==> config.mk <==
export PLATFORM = ihp-sg13g2
export DESIGN_NAME = add_ctrl
export DESIGN_NICKNAME = d
export VERILOG_FILES = /design/src/rtl/add_ctrl.sv
export SDC_FILE = /design/constraint.sdc
export NUM_CORES = 1
export LEC_CHECK = 0
export BUFFER_PORTS_ARGS = -buffer_cell sg13g2_buf_4
export CAP_MARGIN = 0
export CORE_UTILIZATION = 60
export CTS_CLUSTER_DIAMETER = 120
export DETAILED_ROUTE_END_ITERATION = 7
export PLACE_DENSITY = 0.91
export RECOVER_POWER = 100
export SYNTH_ARGS = -nofsm -noshare
export SYNTH_HDL_FRONTEND = slang
export SYNTH_SLANG_ARGS = --single-unit
export TNS_END_PERCENT = 30
==> constraint.sdc <==
create_clock -name clock -period 6.3 [get_ports clock]
set_clock_uncertainty 0.15 [all_clocks]
set_input_delay 0.315 -clock clock [delete_from_list [all_inputs] [get_ports clock]]
set_output_delay 0.315 -clock clock [all_outputs]
set_load 0.02 [all_outputs]
==> src/rtl/add_ctrl.sv <==
// add_ctrl: sequencing controller for the add vector datapath.
// Accepts one LANES-wide operand pair, steps one shared 32-bit adder across the
// lanes (one lane per cycle), then returns the result over a valid/ready channel.
//
// Ports:
//   clock, reset          clock and asynchronous active-high reset
//   req_valid/req_ready   request handshake; req_a/req_b operand vectors
//   rsp_valid/rsp_ready   response handshake; rsp_y result vector
//   busy                  operation in progress (RUN or DONE)
//   cc                    cycles spent in RUN since reset (wrapping)
//   done_cnt              completed response handshakes since reset (wrapping)
module add_ctrl #(
  parameter int unsigned LANES = 1
) (
  input  logic                  clock,
  input  logic                  reset,
  input  logic                  req_valid,
  output logic                  req_ready,
  input  logic [32*LANES-1:0]   req_a,
  input  logic [32*LANES-1:0]   req_b,
  output logic                  rsp_valid,
  input  logic                  rsp_ready,
  output logic [32*LANES-1:0]   rsp_y,
  output logic                  busy,
  output logic [31:0]           cc,
  output logic [31:0]           done_cnt
);

  localparam int unsigned IdxW = (LANES > 1) ? $clog2(LANES) : 1;
  localparam logic [IdxW-1:0] LastIdx = IdxW'(LANES - 1);

  typedef enum logic [1:0] {
    StIdle,
    StRun,
    StDone
  } state_e;

  state_e                state_q, state_d;
  logic [32*LANES-1:0]   ra_q, rb_q, ry_q;
  logic [32*LANES-1:0]   ry_next;
  logic [IdxW-1:0]       idx_q;
  logic [31:0]           cc_q, done_cnt_q;
  logic                  req_fire, rsp_fire;

  assign rsp_valid = (state_q == StDone);
  assign busy      = (state_q == StRun) || (state_q == StDone);
  // Held low during reset so nothing can be accepted while the state is being cleared.
  assign req_ready = !reset && ((state_q == StIdle) || ((state_q == StDone) && rsp_ready));
  assign req_fire  = req_valid && req_ready;
  assign rsp_fire  = rsp_valid && rsp_ready;
  assign rsp_y     = ry_q;
  assign cc        = cc_q;
  assign done_cnt  = done_cnt_q;

  // Shared adder: only the lane selected by idx is updated; the carry out is dropped.
  always_comb begin
    ry_next = ry_q;
    for (int i = 0; i < int'(LANES); i++) begin
      if (idx_q == IdxW'(i)) begin
        ry_next[32*i +: 32] = ra_q[32*i +: 32] + rb_q[32*i +: 32];
      end
    end
  end

  always_comb begin
    state_d = state_q;
    unique case (state_q)
      StIdle: begin
        if (req_fire) state_d = StRun;
      end
      StRun: begin
        if (idx_q == LastIdx) state_d = StDone;
      end
      StDone: begin
        if (rsp_fire) state_d = req_fire ? StRun : StIdle;
      end
      default: state_d = StIdle;
    endcase
  end

  always_ff @(posedge clock or posedge reset) begin
    if (reset) begin
      state_q <= StIdle;
    end else begin
      state_q <= state_d;
    end
  end

  always_ff @(posedge clock or posedge reset) begin
    if (reset) begin
      ra_q       <= '0;
      rb_q       <= '0;
      ry_q       <= '0;
      idx_q      <= '0;
      cc_q       <= '0;
      done_cnt_q <= '0;
    end else begin
      // A request can only fire in IDLE or DONE, so it never collides with a RUN step.
      if (req_fire) begin
        ra_q  <= req_a;
        rb_q  <= req_b;
        ry_q  <= '0;
        idx_q <= '0;
      end else if (state_q == StRun) begin
        ry_q <= ry_next;
        if (idx_q != LastIdx) idx_q <= idx_q + IdxW'(1);
      end
      if (state_q == StRun) cc_q <= cc_q + 32'd1;
      if (rsp_fire) done_cnt_q <= done_cnt_q + 32'd1;
    end
  end

endmodule
* Yosys cells after proc, flatten, opt, wreduce, memory -nomap -nowiden *
Cells that the tools add are included.

storage, ports and cells
  bits in registers = 163
  bits of input ports = 68
  output and inout bits = 99
  logic and storage cells = 38

operators by class
  add/subtract/negate cells = 4
  eq/ne operators = 6
  multiplexer cells = 11
  reductions and logical operators = 10

operator list
  operator                 number
  $mux W32                 3
  $add A32 B1 Y32 const B  2
  $add A32 B32 Y32         1
  $mux W2                  3
  $pmux W2 S3              1
  $mux W1                  4
  $ne A2 B1 Y1 const B     2
  $ne A2 B2 Y1 const B     2
  $logic_and A1 B1 Y1      3
  $reduce_and A3 Y1        1
  $eq A2 B1 Y1 const B     1
  $eq A2 B2 Y1 const B     1
  $logic_not A2 Y1         1
  $logic_or A1 B1 Y1       2
  $reduce_and A2 Y1        1
  $reduce_bool A2 Y1       1
  $add A1 B1 Y1 const B    1
  $logic_not A1 Y1         1

* Logic depth before layout (Yosys ltp) *
Gate-level depths: netlist of the first run.

  depth after elaboration = 8
  depth in mapped cells = 15
  depth with buffers taken out = 12

* Least setup slack after synthesis of the first run *
Ideal clock, no wire load.

  path type = input to register
  start point = in rsp_ready
  end point = reg done_cnt_q[31] (netlist: done_cnt[31])
  setup time = 0.124 ns
  arrival time = 2.484 ns
  required time = 6.026 ns
  slack = 3.542 ns
  stages on the path = 15
  buffers on the path = 3
  path through = nand4_1 > nor4_2 > nand4_1 > nor2_2 > and4_1 > buf_8 > and4_1 > buf_4 > and4_2 > nand4_1 > nor3_2 > and4_1 > buf_8 > nand4_1 > xnor2_1

between the ends
  word-level cells in the longest chain between the ends = 1

ends and longest elaborated chain
  item                  line  RTL
  from (decl)           22    input logic rsp_ready,
  $logic_and A1 B1 Y1   50    assign rsp_fire = rsp_valid && rsp_ready;
  to (signal assigned)  109   if (rsp_fire) done_cnt_q <= done_cnt_q + 32'd1;
  to (decl)             42    logic [31:0] cc_q, done_cnt_q;

Every way passes these cells.
A chain may end at the register's enable or synchronous reset.

* Final worst setup path of the first run *
Same ends and word-level chain as after synthesis.

==> results of run 1 <==
## flip-flops by register name, indices dropped and copies added (netlist names)
register and count:
ra_q 32, state_q 2, rsp_y 32, rb_q 32
done_cnt 32, cc 32
## area by class of cell
| cell class | instances | area [sq um] |
|---|---|---|
| timing repair buffer | 281 | 3110 |
| clock buffer | 49 | 1500 |
| fill | 829 | 4670 |
| inverter | 28 | 152 |
| multi-input combinational | 543 | 6060 |
| sequential | 162 | 7940 |
| clock inverter | 2 | 10.9 |
## Yosys cell counts, types with 9 or more instances
cell type / count / area (sq um)
dfrbpq_1: 162 / 7940
o21ai_1: 81 / 735
xnor2_1: 79 / 1150
nand2_1: 67 / 486
nand3_1: 56 / 508
mux2_1: 51 / 925
xor2_1: 46 / 668
nor2_1: 43 / 312
buf_1: 42 / 305
inv_1: 28 / 152
a21oi_1: 27 / 245
and2_1: 12 / 109
a21o_1: 10 / 127
a221oi_1: 10 / 145
and4_1: 10 / 145
nor3_1: 9 / 81.6
or2_1: 9 / 81.6
## worst paths after layout
kind	end	cells past startpoint	from	slack, ns
setup / recovery	done_cnt[31]	14	rsp_ready	2.69
hold / removal	cc[1]	1	cc[1]	0.14
setup reg to reg	done_cnt[31]	12	state_q[0]	2.92
hold reg to reg	cc[1]	1	cc[1]	0.14
max in group asynchronous	cc[14]	7	reset	4.52
min in group asynchronous	state_q[1]	3	reset	0.43
## cells in the final DEF, fill, tap and decap left out, types with 11 or more instances in the layout
cell | Yosys | routed
a21oi_1 | 27 | 27
and2_1 | 12 | 12
and4_1 | 10 | 11
buf_1 | 42 | 150
buf_16 | 0 | 16
buf_4 | 1 | 65
buf_8 | 2 | 33
dfrbpq_1 | 162 | 162
dlygate4sd3_1 | 0 | 65
inv_1 | 28 | 30
mux2_1 | 51 | 51
nand2_1 | 67 | 67
nand3_1 | 56 | 56
nor2_1 | 43 | 44
o21ai_1 | 81 | 81
xnor2_1 | 79 | 79
xor2_1 | 46 | 46
## per-stage QoR
step                      cell area, sq um  setup WS, ns  instances  utilization (%)
after global placement               17000          3.41        949             72.3
after global routing                 18800          2.55       1065             80.1
final                                18800          2.69       1065             80.1
after CTS                            19500          3.17       1065             83.3
after detailed placement             17000          3.27        949             72.3
after floorplan                      14600          2.87        778                -
## critical path: cells and delay by family
| kind | cells | cell delay (ns) |
|---|---|---|
| AND/OR/NAND/NOR | 11 | 2.78 |
| buffers and inverters | 2 | 0.49 |
| XOR/XNOR | 1 | 0.13 |
## cell families after synthesis
group                     share of synthesized area, %
and+or+nand+nor                                   13.9
DFF                                               54.5
AOI/OAI and AO/OA                                 9.20
xor gates and xnor gates                          12.5
buffers and inverters                             3.57
muxes                                             6.36
## where the power goes
part / internal, mW / total (mW) / switching [mW]
clock network: 0.753 / 1.10 / 0.348
registers: 1.67 / 1.79 / 0.127
logic: 0.306 / 0.705 / 0.399
total: 2.73 / 3.60 / 0.874
## metal layers
| metal | up-vias | wire length, um | part of all wire (%) | global-route usage (%) |
|---|---|---|---|---|
| Metal5 | - | 0 | 0 | 0 |
| Metal4 | 0 | 1620 | 4.9 | 0.784 |
| Metal3 | 235 | 12900 | 39 | 16.3 |
| Metal2 | 3227 | 18700 | 56 | 34.2 |
| Metal1 | 3357 | - | - | - |
## what timing repair did
| item | 4_1_cts | 5_1_grt |
|---|---|---|
| hold endpoints to repair | 65 | 0 |
| resized for setup | 0 | 0 |
| hold buffers | 65 | 0 |
| setup endpoints to repair | 0 | 0 |
==> results by group, run 1 <==
Yosys
  – Post-synthesis sequential area ratio: 54.5%
  – Number of synthesized register bits: 162
  – Area of the mapped netlist: 0.0146 sq mm
  – Synth cell types: 32
  – Synth warnings: 1
  – Primary FF master, synth: dfrbpq_1
  – Syn Area/Cell: 18.7 sq um
  – Mapped Cells: 778
  – Post-synthesis net count: 846

Timing
  – Achievable Freq: 277 MHz
  – Slew at the pin closest to its max-slew limit: 0.445 ns
  – Final setup violation count: 0
  – Max-slew headroom: 82.3%
  – Tmin final: 3.61 ns
  – Max-fanout violation count: 1
  – Hold_ws: 0.137 ns
  – Unrepaired setup endpoints after global routing: no
  – Count of final hold-check violations: 0
  – Setup TNS: 0 ns
  – Crit share post-route: 57.4%
  – Max-slew violations: 0

GRT
  – Total Routing Usage GR: 12.3%
  – First-pass GRT wire length: 50.9 mm
  – Largest net degree at the start of global routing: 17
  – Total congestion overflow: 0
  – Initial antenna violation count: 0
  – Vias in the first global route: 6858

Detailed routing
  – Vias: 6819
  – Via/cell ratio: 6.40
  – Post-route DRC violation count: 0
  – Drt total wl: 33.3 mm
  – Final ANT Viol Nets: 0
  – Initial drt markers: 551
  – TritonRoute pass-1 iters: 4
  – DR WL/cell: 31.2 um

Flow run
  – Max_cap viols: 0

CTS
  – Worst-Skew Late Latency: 0.37 ns
  – CTS tree: built
  – Clock buffer count from CTS: 49
  – H-tree lvl count: 5
  – # Post-CTS Setup Buffers: 0
  – Root Buffer: buf_8
  – Maximum buffer depth of the clock tree: 3
  – Clk sinks: 162
  – Clock slew at reported path FFs: 0.03 ns

Die
  – Core footprint: 0.0234 sq mm
  – IO Pins: 167
  – Tap Cells: 0
  – Starting density of the core: 62.1%
  – Die area: 0.0364 sq mm
  – Rows: 40
  – Die width: 191 um
  – Die Height: 191 um

Place
  – I/O Buffers: 166
  – Detailed Place HPWL: 21.1 mm
  – Placer Congestion: 0.527

Power
  – Static Leak: 467 nW
  – Worst VDD drop: 2.85 mV
  – PwrDens: 192 mW/mm^2
  – Final Power: 3.60 mW

Setup path
  – Worst setup SP type: input port
  – CP cell instances: dlygate4sd3_1 > buf_1 > nand4_1 > nor4_1 > nand4_1 > nor2_1 > and4_1 > and4_1 > and4_1 > nand4_1 > nor3_1 > and4_1 > nand4_1 > xnor2_1
  – Crit Path Category: in2reg
  – CP peak stage delay: 0.39 ns
  – CP Max Fanout: 6
  – Worst path slowest cell: nor4_1
  – Worst path arrival time: 3.71 ns
  – Worst path required time: 6.40 ns
  – Crit path capture type: flip-flop

Final layout
  – N_diodes: 0
  – Layout Area Growth over Synthesis: 29.0%
  – Nets@finish: 1133
  – Share of cells above drive strength 1: 10.7%

Outcome
  – Failing checks: fanout limit
  – Outcome: finished, violations left

Hold path
  – Worst hold path type: reg2reg
Note: power is estimated with default switching activity, not from simulation.
==> inputs of run 2 (changes only) <==
--- a/config.mk
+++ b/config.mk
@@ -5,12 +5,13 @@
 export SDC_FILE = /design/constraint.sdc
 export NUM_CORES = 1
 export LEC_CHECK = 0
+export ABC_AREA = 1
 export BUFFER_PORTS_ARGS = -buffer_cell sg13g2_buf_4
 export CAP_MARGIN = 0
-export CORE_UTILIZATION = 60
+export CORE_UTILIZATION = 56
 export CTS_CLUSTER_DIAMETER = 120
 export DETAILED_ROUTE_END_ITERATION = 7
-export PLACE_DENSITY = 0.91
+export PLACE_DENSITY = 0.86
 export RECOVER_POWER = 100
 export SYNTH_ARGS = -nofsm -noshare
 export SYNTH_HDL_FRONTEND = slang
==> constraint.sdc (replaced) <==
create_clock -name clock -period 3.62 [get_ports clock]
set_clock_uncertainty 0.15 [all_clocks]
set_input_delay 0.181 -clock clock [delete_from_list [all_inputs] [get_ports clock]]
set_output_delay 0.181 -clock clock [all_outputs]
set_load 0.02 [all_outputs]
==> results by group, run 2 <==
Final layout
  – Final core occ: 75.4% (-4.7 points)
  – Share of cells above drive strength 1: 13.8% (+3.1 points)
  – Storage element area: 0.00794 sq mm (unchanged)
  – Cell Count, Final, Fillers Out: 1126 (+5.7%)
  – Nets@finish: 1194 (+5.4%)
  – Commonest non-fill, non-tap cell in the layout: dfrbpq_1
  – Commonest non-fill, non-tap cells in the layout: 162 x dfrbpq_1, 148 x buf_1, 140 x nand2_1, 87 x nor2_1, 82 x inv_1
  – N_diodes: 0 (unchanged)
  – Layout Area Growth over Synthesis: 30.4%
  – Cell area after layout: 0.0186 sq mm (-0.78%)
  – Multi-input gate area: 0.00562 sq mm (-7.4%)
  – Fill count: 1021 (+23%)

Die
  – Starting density of the core: 57.8% (-4.2 points)
  – Rows: 41 (+2.5%)
  – Die Height: 195 um (+2.1%)
  – Core footprint: 0.0247 sq mm (+5.4%)
  – Tap Cells: 0 (unchanged)
  – IO Pins: 167 (unchanged)
  – Die width: 195 um (+2.1%)
  – Die area: 0.0379 sq mm (+4.2%)

Yosys
  – Syn Area/Cell: 17.6 sq um (-6.0%)
  – Post-synthesis sequential area ratio: 55.5% (+1.0 points)
  – Top cell type's share of synthesized area: 55.5% (+1.0 points)
  – Post-synthesis xor/xnor area fraction: 8.03% (-4.4 points)
  – Number of synthesized register bits: 162 (unchanged)
  – Compound-Gate Fraction of Synth Area: 5.28% (-3.9 points)
  – Post-synthesis simple-gate area fraction: 20.4% (+6.6 points)
  – Mapped Cells: 813 (+4.5%)
  – Synth warnings: 1 (unchanged)
  – Area of the mapped netlist: 0.0143 sq mm (-1.8%)
  – Synth area leaders: dfrbpq_1 56%, mux2_1 6.6%, nand2_1 5.7%
  – Synth cell types: 25 (-22%)
  – Most frequent cell after synthesis: dfrbpq_1
  – Most frequent cells after synthesis: 162 x dfrbpq_1, 113 x nand2_1, 80 x inv_1
  – Post-synthesis net count: 881 (+4.1%)
  – Largest family of logic cells by synthesized area: simple AND/OR/NAND/NOR gates
  – Post-synthesis mux area share: 6.60% (+0.24 points)
  – Primary FF master, synth: dfrbpq_1
  – Post-synth top area cell: dfrbpq_1

CTS
  – Root Buffer: buf_8
  – PostCTS Resize Cnt: 0 (unchanged)
  – Maximum buffer depth of the clock tree: 3 (unchanged)
  – Clock slew at reported path FFs: 0.03 ns (about the same)
  – Worst-Skew Late Latency: 0.37 ns (about the same)
  – H-tree lvl count: 5 (unchanged)
  – CTS tree: built
  – Clock buffer count from CTS: 49 (unchanged)
  – Clk sinks: 162 (unchanged)

Setup path
  – CP Max Fanout: 5 (-1)
  – Worst setup SP type: flip-flop
  – Crit Path Category: reg2reg
  – CP Launch Point: cc[0]
  – CP peak stage delay: 0.23 ns (-0.16 ns)
  – Reg2reg start: cc[0]
  – CP dominant cell by count: nand2_2
  – Worst path required time: 3.71 ns (-2.69 ns)
  – CP endpoint: cc[31]
  – Worst path slowest cell: dfrbpq_1
  – Worst Reg-to-Reg Cells: 27 (+15)
  – Worst r2r dst: cc[31]
  – Crit path capture type: flip-flop
  – Worst path arrival time: 3.15 ns (-0.56 ns)
  – Flop2flop setup slack: 0.56 ns (-2.36 ns)

GRT
  – Largest net degree at the start of global routing: 17 (unchanged)
  – Total congestion overflow: 0 (unchanged)
  – Total Routing Usage GR: 10.2% (-2.1 points)
  – GRT Metal4 Usage: 0.406% (-0.38 points)
  – First-pass GRT wire length: 45.3 mm (-11%)
  – Vias in the first global route: 6556 (-4.4%)
  – GR Layer Usage Metal2: 26.6% (-7.6 points)
  – Metal3 usage in global routing: 15.1% (-1.2 points)
  – Most Crowded Layer GR: Metal2
  – Initial antenna violation count: 0 (unchanged)

Timing
  – Max-slew violations: 0 (unchanged)
  – Unrepaired setup endpoints after global routing: no
  – Tmin final: 3.06 ns
  – Achievable Freq: 327 MHz
  – Setup TNS: 0 ns (unchanged)
  – Slew at the pin closest to its max-slew limit: 0.256 ns (-0.189 ns)
  – Hold_ws: 0.122 ns (-0.0151 ns)
  – Count of final hold-check violations: 0 (unchanged)
  – Crit share post-route: 84.5%
  – Max-fanout violation count: 1 (unchanged)
  – Max-slew headroom: 89.8% (+7.5 points)
  – Final setup violation count: 0 (unchanged)

Detailed routing
  – Post-route DRC violation count: 0 (unchanged)
  – Initial drt markers: 304 (-45%)
  – DR WL/cell: 25.5 um (-18%)
  – TritonRoute pass-1 iters: 4 (unchanged)
  – Drt total wl: 28.8 mm (-14%)
  – Vias: 6280 (-7.9%)
  – Final ANT Viol Nets: 0 (unchanged)
  – Via/cell ratio: 5.58 (-13%)

Place
  – Detailed Place HPWL: 20.2 mm (-4.6%)
  – Area post-placement: 0.0169 sq mm (-0.34%)
  – Dpl cells: 1009 (+6.3%)
  – Placer Congestion: 0.547 (+3.6%)
  – I/O Buffers: 166 (unchanged)

Power
  – Part of the power in the clock network: 31.5% (+0.9 points)
  – Sw Pwr: 1.38 mW (+57%)
  – Static Leak: 537 nW (+15%)
  – PwrDens: 323 mW/mm^2 (+69%)
  – Flop pwr share: 50.3% (+0.5 points)
  – Combinational power share: 18.2% (-1.4 points)
  – Switch share: 22.8% (-1.4 points)
  – Worst VDD drop: 3.37 mV (+19%)
  – Int Power: 4.65 mW (+71%)

Outcome
  – Failing checks: fanout limit
  – Outcome: finished, violations left

Hold path
  – Worst hold path type: reg2reg

Flow run
  – Max_cap viols: 0 (unchanged)
-- run 2: cell types whose count changed after synthesis, sizes merged, moves of 15 or more --
| cell | delta |
|---|---|
| a21oi | +15 |
| buf | -26 |
| inv | +52 |
| nand2 | +103 |
| nand3 | -27 |
| nor2 | +48 |
| o21ai | -44 |
| xnor2 | -28 |
| xor2 | -18 |
-- run 2: critical path: cells and delay by family, from the launching register on --
kind	cells	cell delay [ns]
and+or+nand+nor	26	2.39
DFF	1	0.23
xor gates and xnor gates	1	0.14
-- run 2: how the worst min path moves through the flow --
stage | start | end | slack [ns] | cells after the start
floorplan | rsp_ready | state_q[1] | 0.11 | 1
CTS | reset | state_q[0] | 0.05 | 4
detailed placement | done_cnt[31] | done_cnt[31] | 0.12 | 1
global placement | cc[31] | cc[31] | 0.12 | 1
finish | done_cnt[31] | done_cnt[31] | 0.12 | 1
global route | done_cnt[31] | done_cnt[31] | 0.15 | 1
-- run 2: per-stage QoR --
stage | power (mW) | setup WS [ns]
CTS | 6.19 | 0.864
detailed placement | 4.24 | 0.949
global route | 6.26 | 0.260
global placement | 4.20 | 1.04
finish | 6.02 | 0.561
floorplan | 3.79 | 0.325
-- run 2: cell type report --
| type | count | share of cell area, % |
|---|---|---|
| timing repair buffer | 281 | 16.8 |
| inverter | 80 | 2.34 |
| sequential | 162 | 42.6 |
| multi-input combinational | 552 | 30.2 |
| clock inverter | 2 | 0.0584 |
| clock buffer | 49 | 8.07 |
-- run 2: cells by family after synthesis --
family / Yosys count
AND/OR/NAND/NOR: 339
flip-flops: 162
buffers and inverters: 99
AO/OA/AOI/OAI: 82
XOR/XNOR: 79
multiplexers: 52
-- run 2: power groups by stage --
stage          Sequential (mW)  Clock (mW)  Combinational, mW
2_1_floorplan             3.13           0              0.665
3_3_place_gp              3.05           0               1.16
3_5_place_dp              3.05           0               1.18
4_1_cts                   3.04        1.90               1.25
5_1_grt                   3.06        1.99               1.21
6_report                  3.03        1.89               1.10
-- run 2: timing repair --
action | in CTS | in global routing
endpoints found under the hold margin | 67 | 0
hold buffers | 66 | 0
setup buffers | 0 | 0
-- run 2: routing by layer --
layer	wire (um)	vias up	part of all wire (%)
Metal1	-	3353	-
Metal2	16100	2816	56
Metal3	12000	111	42
Metal4	721	0	2.5
Metal5	0	-	0
==> inputs of run 3 (changes only) <==
--- a/config.mk
+++ b/config.mk
@@ -5,13 +5,13 @@
 export SDC_FILE = /design/constraint.sdc
 export NUM_CORES = 1
 export LEC_CHECK = 0
-export ABC_AREA = 1
+export ABC_AREA = 0
 export BUFFER_PORTS_ARGS = -buffer_cell sg13g2_buf_4
 export CAP_MARGIN = 0
 export CORE_UTILIZATION = 56
 export CTS_CLUSTER_DIAMETER = 120
 export DETAILED_ROUTE_END_ITERATION = 7
-export PLACE_DENSITY = 0.86
+export PLACE_DENSITY = 0.85
 export RECOVER_POWER = 100
 export SYNTH_ARGS = -nofsm -noshare
 export SYNTH_HDL_FRONTEND = slang
==> constraint.sdc (replaced) <==
create_clock -name clock -period 3 [get_ports clock]
set_clock_uncertainty 0.15 [all_clocks]
set_input_delay 0.15 -clock clock [delete_from_list [all_inputs] [get_ports clock]]
set_output_delay 0.15 -clock clock [all_outputs]
set_load 0.02 [all_outputs]
==> results by group, run 3 (synthesis gave the netlist of run 1 again) <==
Setup path
  – Crit Path Category: reg2reg
  – CP peak stage delay: 0.28 ns (+0.05 ns)
  – CP Max Fanout: 5 (unchanged)
  – Flop2flop setup slack: 0.10 ns (-0.46 ns)
  – CP top delay family: simple AND/OR/NAND/NOR gates
  – Crit path capture type: flip-flop
  – Worst r2r dst: done_cnt[31]
  – CP dominant cell by count: nand4_1
  – Reg2reg start: done_cnt[1]
  – CP Launch Point: done_cnt[1]
  – Buf/Inv on CP: 1 (+1)
  – Worst path slowest cell: nor4_2
  – Worst setup SP type: flip-flop
  – CP cell instances: nand4_1 > nor4_2 > nand4_1 > buf_2 > nor2_2 > and4_1 > and4_1 > and4_2 > nand4_1 > nor3_2 > and4_1 > nand4_1 > xnor2_1
  – Worst Reg-to-Reg Cells: 13 (-52%)
  – Worst path arrival time: 3.00 ns (-0.15 ns)
  – Worst path required time: 3.10 ns (-0.61 ns)

GRT
  – Metal3 usage in global routing: 15.1% (-0.065 points)
  – Total congestion overflow: 0 (unchanged)
  – Initial antenna violation count: 0 (unchanged)
  – GRT Metal4 Usage: 0.346% (-0.060 points)
  – Most Crowded Layer GR: Metal2
  – GR Layer Usage Metal2: 28.4% (+1.8 points)
  – Total Routing Usage GR: 10.6% (+0.36 points)
  – Largest net degree at the start of global routing: 17 (unchanged)
  – Vias in the first global route: 6689 (+2.0%)
  – First-pass GRT wire length: 47.2 mm (+4.2%)

Detailed routing
  – Metal4 routed WL: 1.01 mm (+40%)
  – Drt total wl: 30.2 mm (+5.1%)
  – Via/cell ratio: 6.04 (+8.3%)
  – DR WL/cell: 28.0 um (+9.8%)
  – Post-route DRC violation count: 0 (unchanged)
  – Metal2 WL: 16.9 mm (+5.0%)
  – Metal3 wire len: 12.3 mm (+3.1%)
  – Initial drt markers: 364 (+20%)
  – Vias: 6511 (+3.7%)
  – Final ANT Viol Nets: 0 (unchanged)
  – TritonRoute pass-1 iters: 4 (unchanged)

Timing
  – Achievable Freq: 345 MHz (+5.5%)
  – Crit share post-route: 96.7% (+12 points)
  – Slew at the pin closest to its max-slew limit: 0.398 ns (+0.142 ns)
  – Worst setup margin: 0.100 ns (-0.461 ns)
  – Count of final hold-check violations: 0 (unchanged)
  – Max-slew violations: 0 (unchanged)
  – Max-fanout violation count: 1 (unchanged)
  – Max-slew headroom: 84.1% (-5.7 points)
  – Tmin final: 2.90 ns (-0.159 ns)
  – Final setup violation count: 0 (unchanged)
  – Hold_ws: 0.129 ns (+0.00710 ns)
  – Setup TNS: 0 ns (unchanged)

Place
  – Area post-placement: 0.0170 sq mm (+0.54%)
  – Detailed Place HPWL: 21.1 mm (+4.8%)
  – I/O Buffers: 166 (unchanged)
  – Placer Congestion: 0.517 (-5.3%)
  – Post-placement setup slack: 0.125 ns (-0.824 ns)
  – Dpl cells: 953 (-5.6%)

CTS
  – Worst-Skew Late Latency: 0.36 ns (about the same)
  – Clk sinks: 162 (unchanged)
  – Clock slew at reported path FFs: 0.03 ns (about the same)
  – Clock buffer count from CTS: 49 (unchanged)
  – PostCTS Resize Cnt: 0 (unchanged)
  – H-tree lvl count: 5 (unchanged)
  – CTS tree: built
  – Root Buffer: buf_8
  – Maximum buffer depth of the clock tree: 3 (unchanged)

Final layout
  – Fill count: 1023 (+0.20%)
  – Layout Area Growth over Synthesis: 30.2%
  – Commonest non-fill, non-tap cells in the layout: 162 x dfrbpq_1, 155 x buf_1, 81 x o21ai_1, 79 x xnor2_1, 69 x buf_4
  – Cell Count, Final, Fillers Out: 1078 (-4.3%)
  – Final core occ: 74.2% (-1.2 points)
  – N_diodes: 0 (unchanged)
  – Nets@finish: 1146 (-4.0%)
  – Cell area after layout: 0.0189 sq mm (+1.7%)
  – Share of cells above drive strength 1: 11.5% (-2.3 points)
  – Commonest non-fill, non-tap cell in the layout: dfrbpq_1

Die
  – Die area: 0.0385 sq mm (+1.5%)
  – Rows: 42 (+2.4%)
  – IO Pins: 167 (unchanged)
  – Starting density of the core: 57.0% (-0.85 points)
  – Die Height: 196 um (+0.76%)
  – Tap Cells: 0 (unchanged)
  – Die width: 196 um (+0.76%)
  – Core footprint: 0.0255 sq mm (+3.4%)

Power
  – Final Power: 7.54 mW (+25%)
  – PwrDens: 398 mW/mm^2 (+23%)
  – Worst VDD drop: 4.56 mV (+35%)
  – Combinational power share: 19.6% (+1.4 points)
  – Sw Pwr: 1.81 mW (+31%)
  – Switch share: 24.0% (+1.1 points)
  – Int Power: 5.73 mW (+23%)
  – Static Leak: 584 nW (+8.9%)
  – Flop pwr share: 49.9% (-0.4 points)
  – Part of the power in the clock network: 30.5% (-1.0 points)

Flow run
  – Max_cap viols: 0 (unchanged)

Outcome
  – Outcome: finished, violations left
  – Failing checks: fanout limit

Hold path
  – Worst hold path type: reg2reg
  – Worst hold endpoint: done_cnt[31]
  – Worst hold start: done_cnt[31]
  – Hold Path Depth: 1 (unchanged)
==> run 3: cell types whose count changed in the layout (fill, tap and decap cells not counted), sizes merged, moves of 18 or more <==
cell   change
nand2    -103
inv       -52
nor2      -48
o21ai     +44
xnor2     +28
nand3     +27
xor2      +18
==> run 3: timing repair <==
item | in CTS | in global routing
endpoints found under the setup margin | 0 | 4
hold buffers | 67 | 0
endpoints found under the hold margin | 75 | 0
setup buffers | 0 | 7
==> run 3: how the worst max path moves through the flow <==
stage | end | cells after the start
finish | done_cnt[31] | 13
global route | done_cnt[31] | 13
CTS | done_cnt[31] | 12
detailed placement | done_cnt[31] | 13
global placement | done_cnt[31] | 13
floorplan | done_cnt[31] | 15
==> run 3: power groups by stage <==
stage	Combinational, mW	Clock (mW)	Sequential [mW]
final	1.47	2.30	3.77
after global routing	1.63	2.41	3.81
after global placement	1.52	0	3.78
after floorplan	0.903	0	3.84
after detailed placement	1.55	0	3.80
after CTS	1.61	2.31	3.78
==> run 3: routing by layer <==
layer | part of all wire, % | up-vias
Metal1 | - | 3379
Metal4 | 3.3 | 2
Metal5 | 0.0099 | -
Metal2 | 56 | 2978
Metal3 | 41 | 152
==> run 3: final cells by class <==
type	count	area [sq um]	share of cell area, %
sequential	162	7940	41.9
multi-input combinational	543	6090	32.1
timing repair buffer	294	3250	17.2
clock buffer	49	1500	7.94
inverter	28	152	0.805
clock inverter	2	10.9	0.0575
